--- src/rtl/isa_pkg.sv ---
// isa_pkg: ISA definitions shared by the instruction decoder and instr_encoder.
//   - opcode constants
//   - bit positions of the common instruction fields
//   - encoder rejection codes
//   - helper that tests whether an immediate fits in a signed 6-bit field
package isa_pkg;

   localparam logic [3:0] OP_ADI  = 4'b0000;
   localparam logic [3:0] OP_ADD  = 4'b0001;
   localparam logic [3:0] OP_NDU  = 4'b0010;
   localparam logic [3:0] OP_LHI  = 4'b0011;
   localparam logic [3:0] OP_LW   = 4'b0100;
   localparam logic [3:0] OP_SW   = 4'b0101;
   localparam logic [3:0] OP_RSV6 = 4'b0110;
   localparam logic [3:0] OP_RSV7 = 4'b0111;
   localparam logic [3:0] OP_BEQ  = 4'b1000;
   localparam logic [3:0] OP_JAL  = 4'b1001;
   localparam logic [3:0] OP_JLR  = 4'b1010;
   localparam logic [3:0] OP_JRI  = 4'b1011;
   localparam logic [3:0] OP_LM   = 4'b1100;
   localparam logic [3:0] OP_SM   = 4'b1101;
   localparam logic [3:0] OP_RA14 = 4'b1110;
   localparam logic [3:0] OP_RA15 = 4'b1111;

   // LSB positions of the common fields (opcode is 4 bits, registers and func 2 bits)
   localparam int F_OP_LSB   = 12;
   localparam int F_RA_LSB   = 10;
   localparam int F_RB_LSB   = 8;
   localparam int F_RC_LSB   = 6;
   localparam int F_FUNC_LSB = 0;

   typedef enum logic [2:0] {
      ERR_NONE   = 3'd0,
      ERR_OPCODE = 3'd1,
      ERR_REG    = 3'd2,
      ERR_IMM    = 3'd3
   } err_e;

   // A sign-extended immediate fits 6 bits when bits [15:6] all copy bit 5.
   function automatic logic imm_fits_s6(input logic [15:0] imm);
      return imm[15:6] == {10{imm[5]}};
   endfunction

endpackage

--- src/rtl/instr_fifo2.sv ---
// instr_fifo2: 2-entry FIFO with valid/ready on both sides.
//   clk, rst_n            clock, asynchronous active-low reset (empties, zeroes storage)
//   in_valid/in_ready     write side; in_ready depends only on the count register
//   in_data [W-1:0]       word to store
//   out_valid/out_ready   read side; head is popped on out_valid & out_ready
//   out_data [W-1:0]      head entry, stable until popped
module instr_fifo2 #(
   parameter int W = 32
) (
   input  logic         clk,
   input  logic         rst_n,
   input  logic         in_valid,
   output logic         in_ready,
   input  logic [W-1:0] in_data,
   output logic         out_valid,
   input  logic         out_ready,
   output logic [W-1:0] out_data
);

   logic [1:0][W-1:0] mem;
   logic              wr_ptr, rd_ptr;
   logic [1:0]        count;
   logic              push, pop;

   assign in_ready  = (count != 2'd2);
   assign out_valid = (count != 2'd0);
   assign out_data  = mem[rd_ptr];
   assign push      = in_valid & in_ready;
   assign pop       = out_valid & out_ready;

   always_ff @(posedge clk or negedge rst_n) begin
      if (!rst_n) begin
         mem    <= '0;
         wr_ptr <= 1'b0;
         rd_ptr <= 1'b0;
         count  <= 2'd0;
      end else begin
         if (push) begin
            mem[wr_ptr] <= in_data;
            wr_ptr      <= ~wr_ptr;
         end
         if (pop)
            rd_ptr <= ~rd_ptr;
         // simultaneous push and pop leaves the count unchanged
         if (push && !pop)
            count <= count + 2'd1;
         else if (pop && !push)
            count <= count - 2'd1;
      end
   end

endmodule

--- src/rtl/instr_encoder.sv ---
// instr_encoder: packs decoded instruction fields into 16-bit instruction words.
//   clk, rst_n                 clock, asynchronous active-low reset
//   in_valid/in_ready          field-bundle handshake (in_ready = buffer not full)
//   opcode, func, reg_ra/rb/rc, imm_data_se, reg_select_word, addr_offset
//                              decoded fields of one instruction
//   base_addr_load, base_addr  reload the address counter
//   out_valid/out_ready        packed-word handshake from the 2-entry buffer
//   out_instr, out_addr        packed word and its instruction-memory address
//   err_valid, err_code,       one-cycle rejection pulse, last reason,
//   err_count                  saturating rejection count
module instr_encoder
   import isa_pkg::*;
#(
   parameter int ADDR_W    = 16,
   parameter int ERR_CNT_W = 8
) (
   input  logic                 clk,
   input  logic                 rst_n,
   input  logic                 in_valid,
   output logic                 in_ready,
   input  logic [3:0]           opcode,
   input  logic [1:0]           func,
   input  logic [2:0]           reg_ra,
   input  logic [2:0]           reg_rb,
   input  logic [2:0]           reg_rc,
   input  logic [15:0]          imm_data_se,
   input  logic [7:0]           reg_select_word,
   input  logic [15:0]          addr_offset,
   input  logic                 base_addr_load,
   input  logic [ADDR_W-1:0]    base_addr,
   output logic                 out_valid,
   input  logic                 out_ready,
   output logic [15:0]          out_instr,
   output logic [ADDR_W-1:0]    out_addr,
   output logic                 err_valid,
   output logic [2:0]           err_code,
   output logic [ERR_CNT_W-1:0] err_count
);

   logic [15:0]       word;
   err_e              err;
   logic              use_rb, use_rc, imm_bad, reg_bad;
   logic              accept, push;
   logic [ADDR_W-1:0] addr_cnt, push_addr;

   // Pack fields and classify the bundle; only fields the opcode uses are checked.
   always_comb begin
      word    = '0;
      use_rb  = 1'b0;
      use_rc  = 1'b0;
      imm_bad = 1'b0;
      word[F_OP_LSB +: 4] = opcode;
      word[F_RA_LSB +: 2] = reg_ra[1:0];
      case (opcode)
         OP_ADI, OP_LW, OP_SW: begin
            use_rb              = 1'b1;
            word[F_RB_LSB +: 2] = reg_rb[1:0];
            word[5:0]           = imm_data_se[5:0];
            imm_bad             = !imm_fits_s6(imm_data_se);
         end
         OP_ADD, OP_NDU: begin
            use_rb                = 1'b1;
            use_rc                = 1'b1;
            word[F_RB_LSB +: 2]   = reg_rb[1:0];
            word[F_RC_LSB +: 2]   = reg_rc[1:0];
            word[F_FUNC_LSB +: 2] = func;
         end
         OP_LHI: begin
            // left-aligned immediate: only the upper 9 bits are encodable
            word[8:0] = imm_data_se[15:7];
            imm_bad   = |imm_data_se[6:0];
         end
         OP_LM, OP_SM: word[7:0] = reg_select_word;
         OP_BEQ: begin
            use_rb              = 1'b1;
            word[F_RB_LSB +: 2] = reg_rb[1:0];
            word[5:0]           = addr_offset[5:0];
            imm_bad             = |addr_offset[15:6];
         end
         OP_JAL, OP_JRI: begin
            word[8:0] = addr_offset[8:0];
            imm_bad   = |addr_offset[15:9];
         end
         OP_JLR: begin
            use_rb              = 1'b1;
            word[F_RB_LSB +: 2] = reg_rb[1:0];
         end
         default: ;
      endcase
      reg_bad = reg_ra[2] | (use_rb & reg_rb[2]) | (use_rc & reg_rc[2]);
      if (opcode == OP_RSV6 || opcode == OP_RSV7) err = ERR_OPCODE;
      else if (reg_bad)                           err = ERR_REG;
      else if (imm_bad)                           err = ERR_IMM;
      else                                        err = ERR_NONE;
   end

   assign accept    = in_valid & in_ready;
   assign push      = accept & (err == ERR_NONE);
   // a load in the same cycle as a push gives that word the new base
   assign push_addr = base_addr_load ? base_addr : addr_cnt;

   instr_fifo2 #(.W(16 + ADDR_W)) u_fifo (
      .clk       (clk),
      .rst_n     (rst_n),
      .in_valid  (push),
      .in_ready  (in_ready),
      .in_data   ({word, push_addr}),
      .out_valid (out_valid),
      .out_ready (out_ready),
      .out_data  ({out_instr, out_addr})
   );

   always_ff @(posedge clk or negedge rst_n) begin
      if (!rst_n) begin
         addr_cnt  <= '0;
         err_valid <= 1'b0;
         err_code  <= ERR_NONE;
         err_count <= '0;
      end else begin
         if (push)
            addr_cnt <= push_addr + ADDR_W'(1);
         else if (base_addr_load)
            addr_cnt <= base_addr;
         err_valid <= accept & (err != ERR_NONE);
         if (accept && err != ERR_NONE) begin
            err_code <= err;
            if (err_count != '1)
               err_count <= err_count + ERR_CNT_W'(1);
         end
      end
   end

endmodule

--- config.mk ---
export PLATFORM = ihp-sg13g2
export DESIGN_NAME = instr_encoder
export DESIGN_NICKNAME = d
export VERILOG_FILES = /design/src/rtl/isa_pkg.sv /design/src/rtl/instr_fifo2.sv /design/src/rtl/instr_encoder.sv
export SDC_FILE = /design/constraint.sdc
export NUM_CORES = 1
export LEC_CHECK = 0
export BUFFER_PORTS_ARGS = -buffer_cell sg13g2_buf_2
export CAP_MARGIN = 20
export CORE_MARGIN = 20
export CORE_UTILIZATION = 55
export CTS_CLUSTER_DIAMETER = 200
export DETAILED_ROUTE_END_ITERATION = 6
export GPL_ROUTABILITY_DRIVEN = 0
export PLACE_DENSITY_LB_ADDON = 0.15
export SLEW_MARGIN = 30
export SYNTH_ARGS = -nofsm -noshare
export SYNTH_HDL_FRONTEND = slang
export SYNTH_SLANG_ARGS = --single-unit
export TNS_END_PERCENT = 20
--- constraint.sdc ---
create_clock -name clk -period 1.7 [get_ports clk]
set_input_delay 0 -clock clk [delete_from_list [all_inputs] [get_ports clk]]
set_output_delay 0 -clock clk [all_outputs]
set_load 0.01 [all_outputs]
# ---- Yosys cells after proc, flatten, opt, wreduce, memory -nomap -nowiden
# Cells that the tools add are included.
dict set report word_totals {
  regBits 96
  out_inout_bits 46
  elab_cells 86
}
dict set report classes {
  addsub 4
  order_cmp 3
  eq_ne 16
  mux 20
  n_bitwise 11
  n_reduce_logical 23
}
# cell n
set op_table {}
lappend op_table {{$mux 32} 3}
lappend op_table {{$bwmux 64} 1}
lappend op_table {{$demux 32 s1} 1}
lappend op_table {{$mux 16} 2}
lappend op_table {{$eq 4x4->1 const B} 6}
lappend op_table {{$reduce_or 7->1} 3}
lappend op_table {{$add 16x1->16 const B} 1}
lappend op_table {{$eq 4x3->1 const B} 4}
lappend op_table {{$pmux 4 s4} 1}
lappend op_table {{$eq 10x10->1} 1}
lappend op_table {{$mux 2} 5}
lappend op_table {{$pmux 2 s5} 1}
lappend op_table {{$reduce_or 10->1} 1}
lappend op_table {{$add 8x1->8 const B} 1}
lappend op_table {{$eq 4x2->1 const B} 2}
lappend op_table {{$ne 8x8->1 const B} 1}
lappend op_table {{$pmux 2 s4} 1}
lappend op_table {{$and 1x1->1} 7}
lappend op_table {{$reduce_or 2->1} 3}
lappend op_table {{$reduce_or 3->1} 2}
lappend op_table {{$eq 4x1->1 const B} 1}
lappend op_table {{$logic_and 1x1->1} 4}
lappend op_table {{$logic_not 4->1} 1}
lappend op_table {{$lt 1x2->1 const B} 2}
lappend op_table {{15 further kinds} 22}

# ---- Depth between registers and ports, before layout
# Gate-level depths: netlist of run 1.
dict set report depth {
  word_depth 15
  mapped_depth 11
  ltp_nobuf 6
}

# ---- Cells and area by module
# A second synthesis of run 1 with hierarchy kept.
dict set report unflattened {
  cells_unflattened 433
  area_unflattened_um2 9153.0
}
# module instances cells_each area_each_um2 seq_area_each_um2
set by_module_without_submodules {}
lappend by_module_without_submodules {instr_fifo2 1 195 5537.5 3331.2}
lappend by_module_without_submodules {instr_encoder 1 238 3615.4 1322.7}

# ---- Worst setup path after synthesis of run 1
# OpenSTA, ideal clock, no wires.
dict set report synth_timing {
  path_type {input-to-reg}
  from {input opcode[1]}
  to {register u_fifo.mem[61] (netlist bit)}
  setup_time_ns 0.122
  arrival_time_ns 1.245
  slack_ns 0.333
  path_stages 10
  path_buffers 4
  path_cell_list {buf_8 -> xnor2_1 -> nor3_2 -> a221oi_1 -> and4_1 -> buf_2 -> and3_1 -> buf_2 -> buf_8 -> mux2_1}
}
dict set report synth_between {
  elab_chain_len 11
  elab_cells_between_ends 31
  cone_classes {eq/ne: 11; mux: 7; bitwise: 6; reduce/logical: 7}
}
# element line
set synth_lines {}
lappend synth_lines {{start, declared} instr_encoder.sv:21} ;# input logic [3:0] opcode,
lappend synth_lines {{$eq 4x4->1, or another cell as far along} instr_encoder.sv:54} ;# case (opcode)
lappend synth_lines {{$reduce_or 7->1 (no source line)} --}
lappend synth_lines {{$mux 1} instr_encoder.sv:54}
lappend synth_lines {{$and 1x1->1} instr_encoder.sv:90} ;# reg_bad = reg_ra[2] | (use_rb & reg_rb[2]) | (use_rc & reg_rc[2]);
lappend synth_lines {{$or 1x1->1 (2 in series)} instr_encoder.sv:90}
lappend synth_lines {{$mux 2} instr_encoder.sv:92} ;# else if (reg_bad) err = ERR_REG;
lappend synth_lines {{$mux 2} instr_encoder.sv:91} ;# if (opcode == OP_RSV6 || opcode == OP_RSV7) err = ERR_OPCODE;
lappend synth_lines {{$logic_not 3->1} instr_encoder.sv:98} ;# assign push = accept & (err == ERR_NONE);
lappend synth_lines {{$and 1x1->1} instr_encoder.sv:98}
lappend synth_lines {{$and 1x1->1} instr_fifo2.sv:28} ;# assign push = in_valid & in_ready;
lappend synth_lines {{end signal, assigned by index} instr_fifo2.sv:39} ;# mem[wr_ptr] <= in_data;
lappend synth_lines {{end, declared} instr_fifo2.sv:20} ;# logic [1:0][W-1:0] mem;
# Several ways; a longest one is shown, not always the timed one.
# A chain may end at the register's enable or synchronous reset.

# ---- Worst setup path after layout of run 1
dict set report layout_timing {
  from {input opcode[1]}
  to {register u_fifo.mem[42] (netlist bit)}
}
dict set report layout_between {
  elab_chain_len 11
  elab_cells_between_ends 30
  cone_classes {eq/ne: 11; mux: 6; bitwise: 6; reduce/logical: 7}
}
# element line
set layout_lines {}
lappend layout_lines {{$eq 4x4->1, or another cell as far along} instr_encoder.sv:54}
lappend layout_lines {{$reduce_or 7->1 (no source line)} --}
lappend layout_lines {{$mux 1} instr_encoder.sv:54}
lappend layout_lines {{$and 1x1->1} instr_encoder.sv:90}
lappend layout_lines {{$or 1x1->1 (2 in series)} instr_encoder.sv:90}
lappend layout_lines {{$mux 2} instr_encoder.sv:92}
lappend layout_lines {{$mux 2 (*)} instr_encoder.sv:91}
lappend layout_lines {{$logic_not 3->1 (*)} instr_encoder.sv:98}
lappend layout_lines {{$and 1x1->1 (*)} instr_encoder.sv:98}
lappend layout_lines {{$and 1x1->1 (*)} instr_fifo2.sv:28}
# Mark *: on every way between the ends. The rest lies on a longest branch, timed or not.

==> results of run 1 <==
-- per-stage QoR --
step                instances  total power, W
finish                    652        0.007974
global route              652        0.008338
CTS                       646        0.008037
detailed placement        594        0.006731
global placement          594        0.006656
floorplan                 461        0.005843
-- area by class of cell --
cell class | instances | share of cell area
clock buffers | 17 | 0.03459
clock inverters | 1 | 0.0004804
inverters | 16 | 0.007686
multi-input cells | 314 | 0.3641
flip-flops and latches | 95 | 0.4107
tie cells | 1 | 0.0006405
repair buffers | 208 | 0.1817
-- how the worst min path moves through the flow --
stage,startpoint,end,slack (ns),cells after the start
global placement,out_ready,u_fifo.count[1]$_DFFE_PN0P_,0.18,2
detailed placement,out_ready,u_fifo.count[1]$_DFFE_PN0P_,0.18,2
CTS,addr_offset[3],u_fifo.mem[51]$_DFFE_PN0P_,0.001,4
global route,addr_offset[3],u_fifo.mem[19]$_DFFE_PN0P_,0.008,4
finish,addr_offset[2],u_fifo.mem[18]$_DFFE_PN0P_,0.01,4
floorplan,out_ready,u_fifo.count[1]$_DFFE_PN0P_,0.09,1
-- placed cells by master (no fill, tap or decap), types with 6 or more instances in the layout --
cell type and n:
buf_1 41, xor2_1 11, o21ai_1 23, or2_1 6
nor2_1 9, nand4_1 8, nand2_1 23, nor2b_1 9
nor3_1 14, xnor2_1 12, inv_1 17, nor4_1 10
and2_1 10, a21oi_1 8, mux2_1 113, buf_8 16
a22oi_1 20, dlygate4sd3_1 34, dfrbpq_1 95, nand3_1 10
and3_1 8, buf_2 133
-- routing by layer --
layer   track usage  share of wire
Metal5            0        0.00071
Metal4     0.001907          0.019
Metal3       0.1523           0.47
Metal2       0.2194           0.51
-- cells by family after synthesis --
| family | Yosys count | synth area share |
|---|---|---|
| flip-flops | 95 | 0.4994 |
| buffers and inverters | 51 | 0.05763 |
| XOR/XNOR | 23 | 0.03582 |
| other | 1 | 0.0007787 |
| AND/OR/NAND/NOR | 122 | 0.1256 |
| multiplexers | 113 | 0.2200 |
| AO/OA/AOI/OAI | 56 | 0.06085 |
-- repair_timing --
action	in CTS	in global routing
hold buffers	34	0
setup buffers	0	6
endpoints found under the setup margin	0	60
gates resized for setup	0	2
endpoints found under the hold margin	43	0
-- registers in the layout, indices dropped and copies added, names as in the netlist --
register,cells
addr_cnt,16
err_code,2
err_count,8
err_valid,1
u_fifo.count,2
u_fifo.mem,64
u_fifo.rd_ptr,1
u_fifo.wr_ptr,1
-- critical path: cells and delay by family --
kind | cells | cell delay (ns)
compound gates | 1 | 0.14
mux | 1 | 0.23
simple gates | 4 | 0.56
buf+inv | 4 | 0.89
-- power breakdown --
part / switching (W) / internal [W]
clock: 0.000535 / 0.000711
combinational: 0.000869 / 0.00130
sequential: 0.000345 / 0.00421
==> flow_summary_export.csv, run 1 <==
group,metric,value,unit
synth,yosys.area.top_type,"dfrbpq_1",
die,ios,122,
critical_path,worstPathRequired,1.91,ns
route,drt-metal2-wl,10080,um
critical_path,r2r_slack,0.24,ns
critical_path,start_kind,"input port",
grt,overflow,0,
timing,timing.final.crit_share,0.9337,
clock_network,cts-root-buf,"buf_4",
timing,hold_violations,0,
route,drt_iter0_drc,162,
timing,timing.fmax,0.6300,GHz
critical_path,worstSetupPathType,"in -> reg",
route,num_vias,4041,
synth,ys_seq_area_frac,0.4994,
outcome,violations,"max-fanout violations",
synth,syn_area_per_cell,20.22,sq um
die,dieArea,28960,sq um
die,die_w,170.2,um
critical_path,r2r_cells,6,
timing,drv_fanout,1,
route,route.antenna.remaining_nets,0,
synth,yosysMostFrequentCell,"mux2_1",
hold_path,min_path_type,"in -> reg",
route,via_per_inst,6.198,
critical_path,cp_slowest_cell,"dlygate4sd3_1",
clock_network,clk_pin_slew_worst_paths,0.03,ns
route,wl_per_cell,30.19,um
synth,yosysTopAreaCellShare,0.4994,
synth,syn_nets,537,
clock_network,cts-htree-levels,4,
timing,worst_slew_pin_slew,0.3658,ns
outcome,run_status,"complete, but fails checks",
pwr,p_leak,384.3,nW
synth,ys.flop_type,"dfrbpq_1",
critical_path,crit_fanout,8,
grt,antenna_found_initial,0,
layout,multiInputGateArea,4126,sq um
placement,pre_cts_ws,0.05773,ns
die,die_y,170.2,um
clock_network,clock_sinks,95,
placement,dpl.hpwl,15400,um
clock_network,clk_latency,0.33,ns
critical_path,worstSetupStartpoint,"opcode[1]",
timing,hold_ws,0.01462,ns
timing,period_needed,1.587,ns
die,n_tap_cell,0,
synth,synth_cells,461,
layout,fin_util,0.7009,
pwr,power_density,703.7,nW/um^2
synth,yosys-top-cells-count,"mux2_1, dfrbpq_1, nand2_1, o21ai_1, a22oi_1",
placement,portBuffers,120,
pwr,ir_drop,18.24,mV
grt,grt_pass1_wl,30020,um
layout,drive_above_1_share,0.2362,
timing,rsz0062_at_grt,"no",
synth,ys_seq_elements,95,
die,row_count,33,
layout,seq_area,4654,sq um
clock_network,numCtsBuffers,17,
grt,grtUsageTotal,0.09146,
synth,synthesis.area,9321,sq um
timing,maxSlewViolCount,0,
placement,place_area,10320,sq um
grt,grt_pass1_vias,4482,
timing,slew_headroom,0.8541,
timing,finalSetupTns,0,ns
critical_path,cpPeakStageDelay,0.36,ns
critical_path,r2r_start,"u_fifo.count[0]$_DFFE_PN0P_",
layout,diodes,0,
route,dr_wl_metal3,9219,um
route,drt-total-wl,19680,um
critical_path,crit_path_end_kind,"flip-flop",
layout,finalNetCount,729,
layout,area_delta_synth_final,21.57,%
critical_path,path_cells,"dlygate4sd3_1 > buf_2 > nor2_1 > or2_1 > a221oi_1 > buf_2 > and4_1 > and3_1 > buf_1 > mux2_1",
synth,synth_cell_types,32,
timing,fin_skew,0.004861,ns
die,start_util,0.5765,
route,drc_errors,0,
layout,design_area,11330,sq um
grt,grt_max_degree,17,
route,firstDrtPassIters,4,
critical_path,endpoint,"u_fifo.mem[42]$_DFFE_PN0P_",
clock_network,clockBufferDepth,2,
timing,finalSetupViolCount,0,
die,core,16170,sq um
clock_network,tritoncts,"built",
run,cap_violations,0,
critical_path,cp.arrival,1.80,ns
timing,fin_ws,0.1127,ns
critical_path,worst_path_most_repeated_cell,"buf_2",
layout,fillCellCount,733,
critical_path,reg2reg_to,"addr_cnt[12]$_DFF_PN0_",
synth,yosysWarnings,1,
synth,ys_top_cells_by_area,"dfrbpq_1, mux2_1, a22oi_1, o21ai_1, buf_8",
route,wl_metal4,365,um
No activity file was read; power rests on OpenSTA's default activity.
==> run 2: changes to the inputs <==
--- a/config.mk
+++ b/config.mk
@@ -12,6 +12,7 @@
 export CTS_CLUSTER_DIAMETER = 200
 export DETAILED_ROUTE_END_ITERATION = 6
 export GPL_ROUTABILITY_DRIVEN = 0
+export GPL_TIMING_DRIVEN = 0
 export PLACE_DENSITY_LB_ADDON = 0.15
 export SLEW_MARGIN = 30
 export SYNTH_ARGS = -nofsm -noshare
==> flow_summary_export.csv, run 2 (synthesis gave the netlist of run 1 again) <==
group,metric,value,unit
outcome,run_status,"complete, but fails checks",
outcome,violations,"max-fanout violations",
placement,pre_cts_ws,-0.4916,ns
die,dieArea,28960,sq um
timing,rsz0062_at_grt,"no",
timing,finalSetupViolCount,0,
pwr,fin_total_pwr,0.008094,W
die,die_w,170.2,um
timing,fin_skew,0.003701,ns
layout,stdcell_count,658,
timing,period_needed,1.568,ns
critical_path,worst_path_most_repeated_cell,"buf_2",
die,row_count,33,
die,ios,122,
route,route.antenna.remaining_nets,0,
layout,drive_above_1_share,0.2523,
timing,timing.final.crit_share,0.9225,
route,drc_errors,0,
layout,top_register,"u_fifo.mem",
timing,timing.fmax,0.6377,GHz
critical_path,reg2reg_to,"u_fifo.mem[21]$_DFFE_PN0P_",
critical_path,crit_fanout,8,
route,drt-metal2-wl,10490,um
grt,grt_max_degree,17,
pwr,ir_drop,9.816,mV
layout,diodes,0,
route,wl_metal4,716,um
critical_path,r2r_start,"u_fifo.count[0]$_DFFE_PN0P_",
pwr,p_leak,380.9,nW
route,via_per_inst,6.430,
placement,place_area,10600,sq um
timing,fin_ws,0.1318,ns
clock_network,clockBufferDepth,2,
timing,hold_ws,0.006855,ns
placement,portBuffers,115,
critical_path,crit_family,"buffers and inverters",
die,core,16170,sq um
critical_path,worstSetupStartpoint,"u_fifo.count[0]$_DFFE_PN0P_",
pwr,power_density,703.9,nW/um^2
run,cap_violations,0,
critical_path,cp_slowest_cell,"dfrbpq_1",
critical_path,cp_num_cells,9,
critical_path,crit_path_end_kind,"flip-flop",
critical_path,endpoint,"u_fifo.mem[21]$_DFFE_PN0P_",
timing,drv_fanout,1,
critical_path,r2r_slack,0.13,ns
timing,slew_headroom,0.8488,
critical_path,r2r_cells,9,
critical_path,timing.critical_path.buf_inv,4,
layout,final_cell_mix,"buf_2, mux2_1, dfrbpq_1",
clock_network,numCtsBuffers,17,
clock_network,cts-root-buf,"buf_4",
critical_path,cp.arrival,1.78,ns
grt,grt_pass1_vias,4505,
die,start_util,0.5765,
layout,final_common_cell,"buf_2",
grt,grt_pass1_wl,31500,um
route,num_vias,4231,
route,wl_per_cell,31.54,um
timing,hold_violations,0,
layout,area_delta_synth_final,23.38,%
die,die_y,170.2,um
layout,finalNetCount,735,
grt,overflow,0,
critical_path,start_kind,"flip-flop",
critical_path,worstPathRequired,1.92,ns
clock_network,clk_latency,0.34,ns
grt,antenna_found_initial,0,
clock_network,clk_pin_slew_worst_paths,0.04,ns
die,n_tap_cell,0,
placement,dp_cells,609,
hold_path,min_path_type,"in -> reg",
route,drt-total-wl,20750,um
timing,maxSlewViolCount,0,
layout,reg_top3,"u_fifo.mem (64), addr_cnt (16), err_count (8)",
critical_path,cpPeakStageDelay,0.23,ns
layout,largest_reg_flops,64,
route,dr_wl_metal3,9538,um
timing,worst_slew_pin_slew,0.3790,ns
placement,dpl.hpwl,16180,um
grt,grtUsageTotal,0.09764,
critical_path,worstSetupPathType,"reg -> reg",
critical_path,path_cells,"nand2b_1 > and2_1 > buf_1 > nand2_2 > nor3_2 > buf_2 > buf_8 > buf_2 > mux2_1",
route,drt_iter0_drc,200,
clock_network,clock_sinks,95,
clock_network,tritoncts,"built",
layout,design_area,11500,sq um
clock_network,cts-htree-levels,4,
route,firstDrtPassIters,5,
run 2: cell types whose count changed in the layout (fill, tap and decap cells not counted):
cell and change:
buf_8 +8, buf_2 -1, buf_1 +3, dlygate4sd3_1 -7
nand2_2 +2, nand2_1 -2, buf_4 +2, buf_16 +1
run 2: tightest hold or removal path: stages:
cell    delay [ns]
buf_2         0.05
mux2_1        0.16
xor2_1        0.10
run 2: final cells by class:
cell class,instances,area [sq um]
inverter,16,87.09
clock buffer,17,391.9
fill,724,4667
buffer,35,450.0
clock inverter,1,5.443
tie,1,7.258
sequential,95,4654
multi-input combinational,314,4133
timing repair buffer,179,1771
run 2: layer usage:
layer,global-route usage,share of wire
Metal5,0,0.00043
Metal3,0.1547,0.46
Metal2,0.2440,0.51
Metal4,0.002543,0.035
run 2: worst min-delay path by stage:
stage                     cells after the start                          end          startpoint
after detailed placement                      2  u_fifo.count[1]$_DFFE_PN0P_           out_ready
after CTS                                     4   u_fifo.mem[55]$_DFFE_PN0P_  reg_select_word[7]
final                                         3        addr_cnt[7]$_DFF_PN0_        base_addr[7]
after global routing                          4   u_fifo.mem[19]$_DFFE_PN0P_     imm_data_se[10]
after global placement                        2  u_fifo.count[1]$_DFFE_PN0P_           out_ready
after floorplan                               1  u_fifo.count[1]$_DFFE_PN0P_           out_ready
run 2: repair_timing:
item,in CTS,in global routing
hold buffers,26,1
pin swaps,2,0
resized for setup,4,5
setup endpoints to repair,48,42
setup buffers,4,0
hold endpoints to repair,31,1
run 2: power by group:
group,internal (W),switching [W]
sequential,0.00421,0.000317
combinational,0.00133,0.000963
clock,0.000712,0.000557
run 2: metrics by stage:
step / util / TNS (ns)
2_1_floorplan: - / 0
3_3_place_gp: 0.6411 / 0
3_5_place_dp: 0.6559 / -25.63
4_1_cts: 0.7095 / 0
5_1_grt: 0.7113 / 0
6_report: 0.7113 / 0
==> run 3: changes to the inputs <==
--- a/config.mk
+++ b/config.mk
@@ -13,6 +13,7 @@
 export DETAILED_ROUTE_END_ITERATION = 6
 export GPL_ROUTABILITY_DRIVEN = 0
 export GPL_TIMING_DRIVEN = 0
+export HOLD_SLACK_MARGIN = 0.08
 export PLACE_DENSITY_LB_ADDON = 0.15
 export SLEW_MARGIN = 30
 export SYNTH_ARGS = -nofsm -noshare
==> flow_summary_export.csv, run 3 (synthesis gave the netlist of run 1 again) <==
group,metric,value,unit
timing,timing.fmax,0.6093,GHz
route,drt-total-wl,21580,um
die,ios,122,
route,num_vias,4385,
route,dr_wl_metal3,9631,um
critical_path,cp.arrival,1.85,ns
clock_network,tritoncts,"built",
clock_network,clk_pin_slew_worst_paths,0.04,ns
die,start_util,0.5765,
timing,worst_slew_pin_slew,0.3647,ns
timing,slew_headroom,0.8545,
placement,dp_cells,609,
critical_path,timing.critical_path.buf_inv,1,
critical_path,cpPeakStageDelay,0.39,ns
placement,place_area,10600,sq um
grt,antenna_found_initial,0,
die,die_y,170.2,um
layout,design_area,12060,sq um
layout,final_common_cell,"buf_2",
grt,grtUsageTotal,0.1013,
die,core,16170,sq um
grt,grt_pass1_wl,32880,um
timing,drv_fanout,1,
clock_network,clock_sinks,95,
timing,timing.final.crit_share,0.9654,
placement,portBuffers,115,
route,drc_errors,0,
layout,drive_above_1_share,0.2507,
placement,dpl.hpwl,16180,um
die,dieArea,28960,sq um
grt,grt_pass1_vias,4663,
layout,area_delta_synth_final,29.39,%
critical_path,crit_fanout,3,
clock_network,numCtsBuffers,17,
route,drt_iter0_drc,185,
timing,fin_skew,0.004285,ns
route,via_per_inst,6.355,
route,route.antenna.remaining_nets,0,
die,die_w,170.2,um
die,n_tap_cell,0,
route,drt-metal2-wl,11030,um
pwr,power_density,676.6,nW/um^2
route,wl_per_cell,31.27,um
layout,stdcell_count,690,
run,cap_violations,0,
layout,diodes,0,
outcome,run_status,"complete, but fails checks",
layout,top_register,"u_fifo.mem",
pwr,p_leak,363.1,nW
clock_network,clk_latency,0.33,ns
timing,maxSlewViolCount,0,
hold_path,min_path_type,"in -> reg",
clock_network,clockBufferDepth,2,
layout,fin_util,0.7460,
grt,grt_max_degree,17,
outcome,violations,"max-fanout violations",
critical_path,crit_path_end_kind,"flip-flop",
critical_path,worstSetupPathType,"reg -> reg",
layout,reg_top3,"u_fifo.mem (64), addr_cnt (16), err_count (8)",
critical_path,crit_family,"simple AND/OR/NAND/NOR gates",
critical_path,start_kind,"flip-flop",
timing,finalSetupViolCount,0,
critical_path,worstPathRequired,1.91,ns
pwr,ir_drop,8.798,mV
timing,period_needed,1.641,ns
layout,fillCellCount,657,
grt,overflow,0,
clock_network,cts-root-buf,"buf_4",
critical_path,path_cells,"and2_1 > a21oi_1 > nor3_2 > nand3_1 > nor4_2 > xor2_1 > dlygate4sd3_1",
route,firstDrtPassIters,4,
timing,hold_violations,0,
layout,largest_reg_flops,64,
clock_network,cts-htree-levels,4,
route,wl_metal4,910,um
layout,finalNetCount,767,
critical_path,cp_slowest_cell,"dlygate4sd3_1",
die,row_count,33,
layout,final_cell_mix,"buf_2, mux2_1, dfrbpq_1",
## run 3: layer usage
layer | vias up | share of wire | GRT usage
Metal2 | 2049 | 0.51 | 0.2586
Metal5 | - | 0 | 0
Metal4 | 0 | 0.042 | 0.003338
Metal1 | 2180 | - | -
Metal3 | 156 | 0.45 | 0.1558
## run 3: path summary, 6_finish.rpt
kind                                         start                         end  slack, ns  depth (start not counted)
max                          addr_cnt[5]$_DFF_PN0_      addr_cnt[14]$_DFF_PN0_       0.06                          7
min                                      reg_rb[2]     err_code[0]$_DFFE_PN0P_        0.1                          6
max reg2reg                  addr_cnt[5]$_DFF_PN0_      addr_cnt[14]$_DFF_PN0_       0.06                          7
min reg2reg                err_code[1]$_DFFE_PN0P_     err_code[1]$_DFFE_PN0P_       0.29                          2
max in group asynchronous                    rst_n  u_fifo.mem[24]$_DFFE_PN0P_       0.74                          5
min in group asynchronous                    rst_n   u_fifo.mem[4]$_DFFE_PN0P_       0.41                          3
## run 3: where the power goes
part	total (W)	internal (W)	switching, W
clock	0.00126	0.000711	0.000551
sequential	0.00454	0.00422	0.000321
combinational	0.00236	0.00138	0.000979
## run 3: through the flow
step / setup WS (ns) / setup TNS [ns] / power, W / hold WS [ns]
2_1_floorplan: 0.3330 / 0 / 0.005843 / 0.08654
6_report: 0.05875 / 0 / 0.008160 / 0.09831
3_5_place_dp: -0.4916 / -25.63 / 0.006815 / 0.1733
3_3_place_gp: 0.02412 / 0 / 0.006689 / 0.1652
4_1_cts: 0.001583 / 0 / 0.008195 / 0.08651
5_1_grt: -0.0007843 / -0.0007843 / 0.008518 / 0.1043
## run 3: layout make-up
type | count | area (sq um) | area share
plain buffers | 35 | 451.8 | 0.03746
clock buffers | 17 | 391.9 | 0.03250
clock inverters | 1 | 5.443 | 0.0004513
inverters | 16 | 87.09 | 0.007221
multi-input cells | 314 | 4177 | 0.3463
flip-flops and latches | 95 | 4656 | 0.3860
tie cells | 1 | 7.258 | 0.0006018
repair buffers | 211 | 2284 | 0.1894
## run 3: timing repair
action / 4_1_cts / 5_1_grt
pin swaps: 2 / 5
endpoints found under the setup margin: 48 / 40
gates resized for setup: 4 / 12
setup buffers: 4 / 1
hold endpoints to repair: 87 / 0
hold buffers: 58 / 0
## run 3: worst register-to-register path: stages (launching register included)
cell	delay, ns
dfrbpq_1	0.21
and2_1	0.12
a21oi_1	0.13
nor3_2	0.16
nand3_1	0.18
nor4_2	0.18
xor2_1	0.15
dlygate4sd3_1	0.39
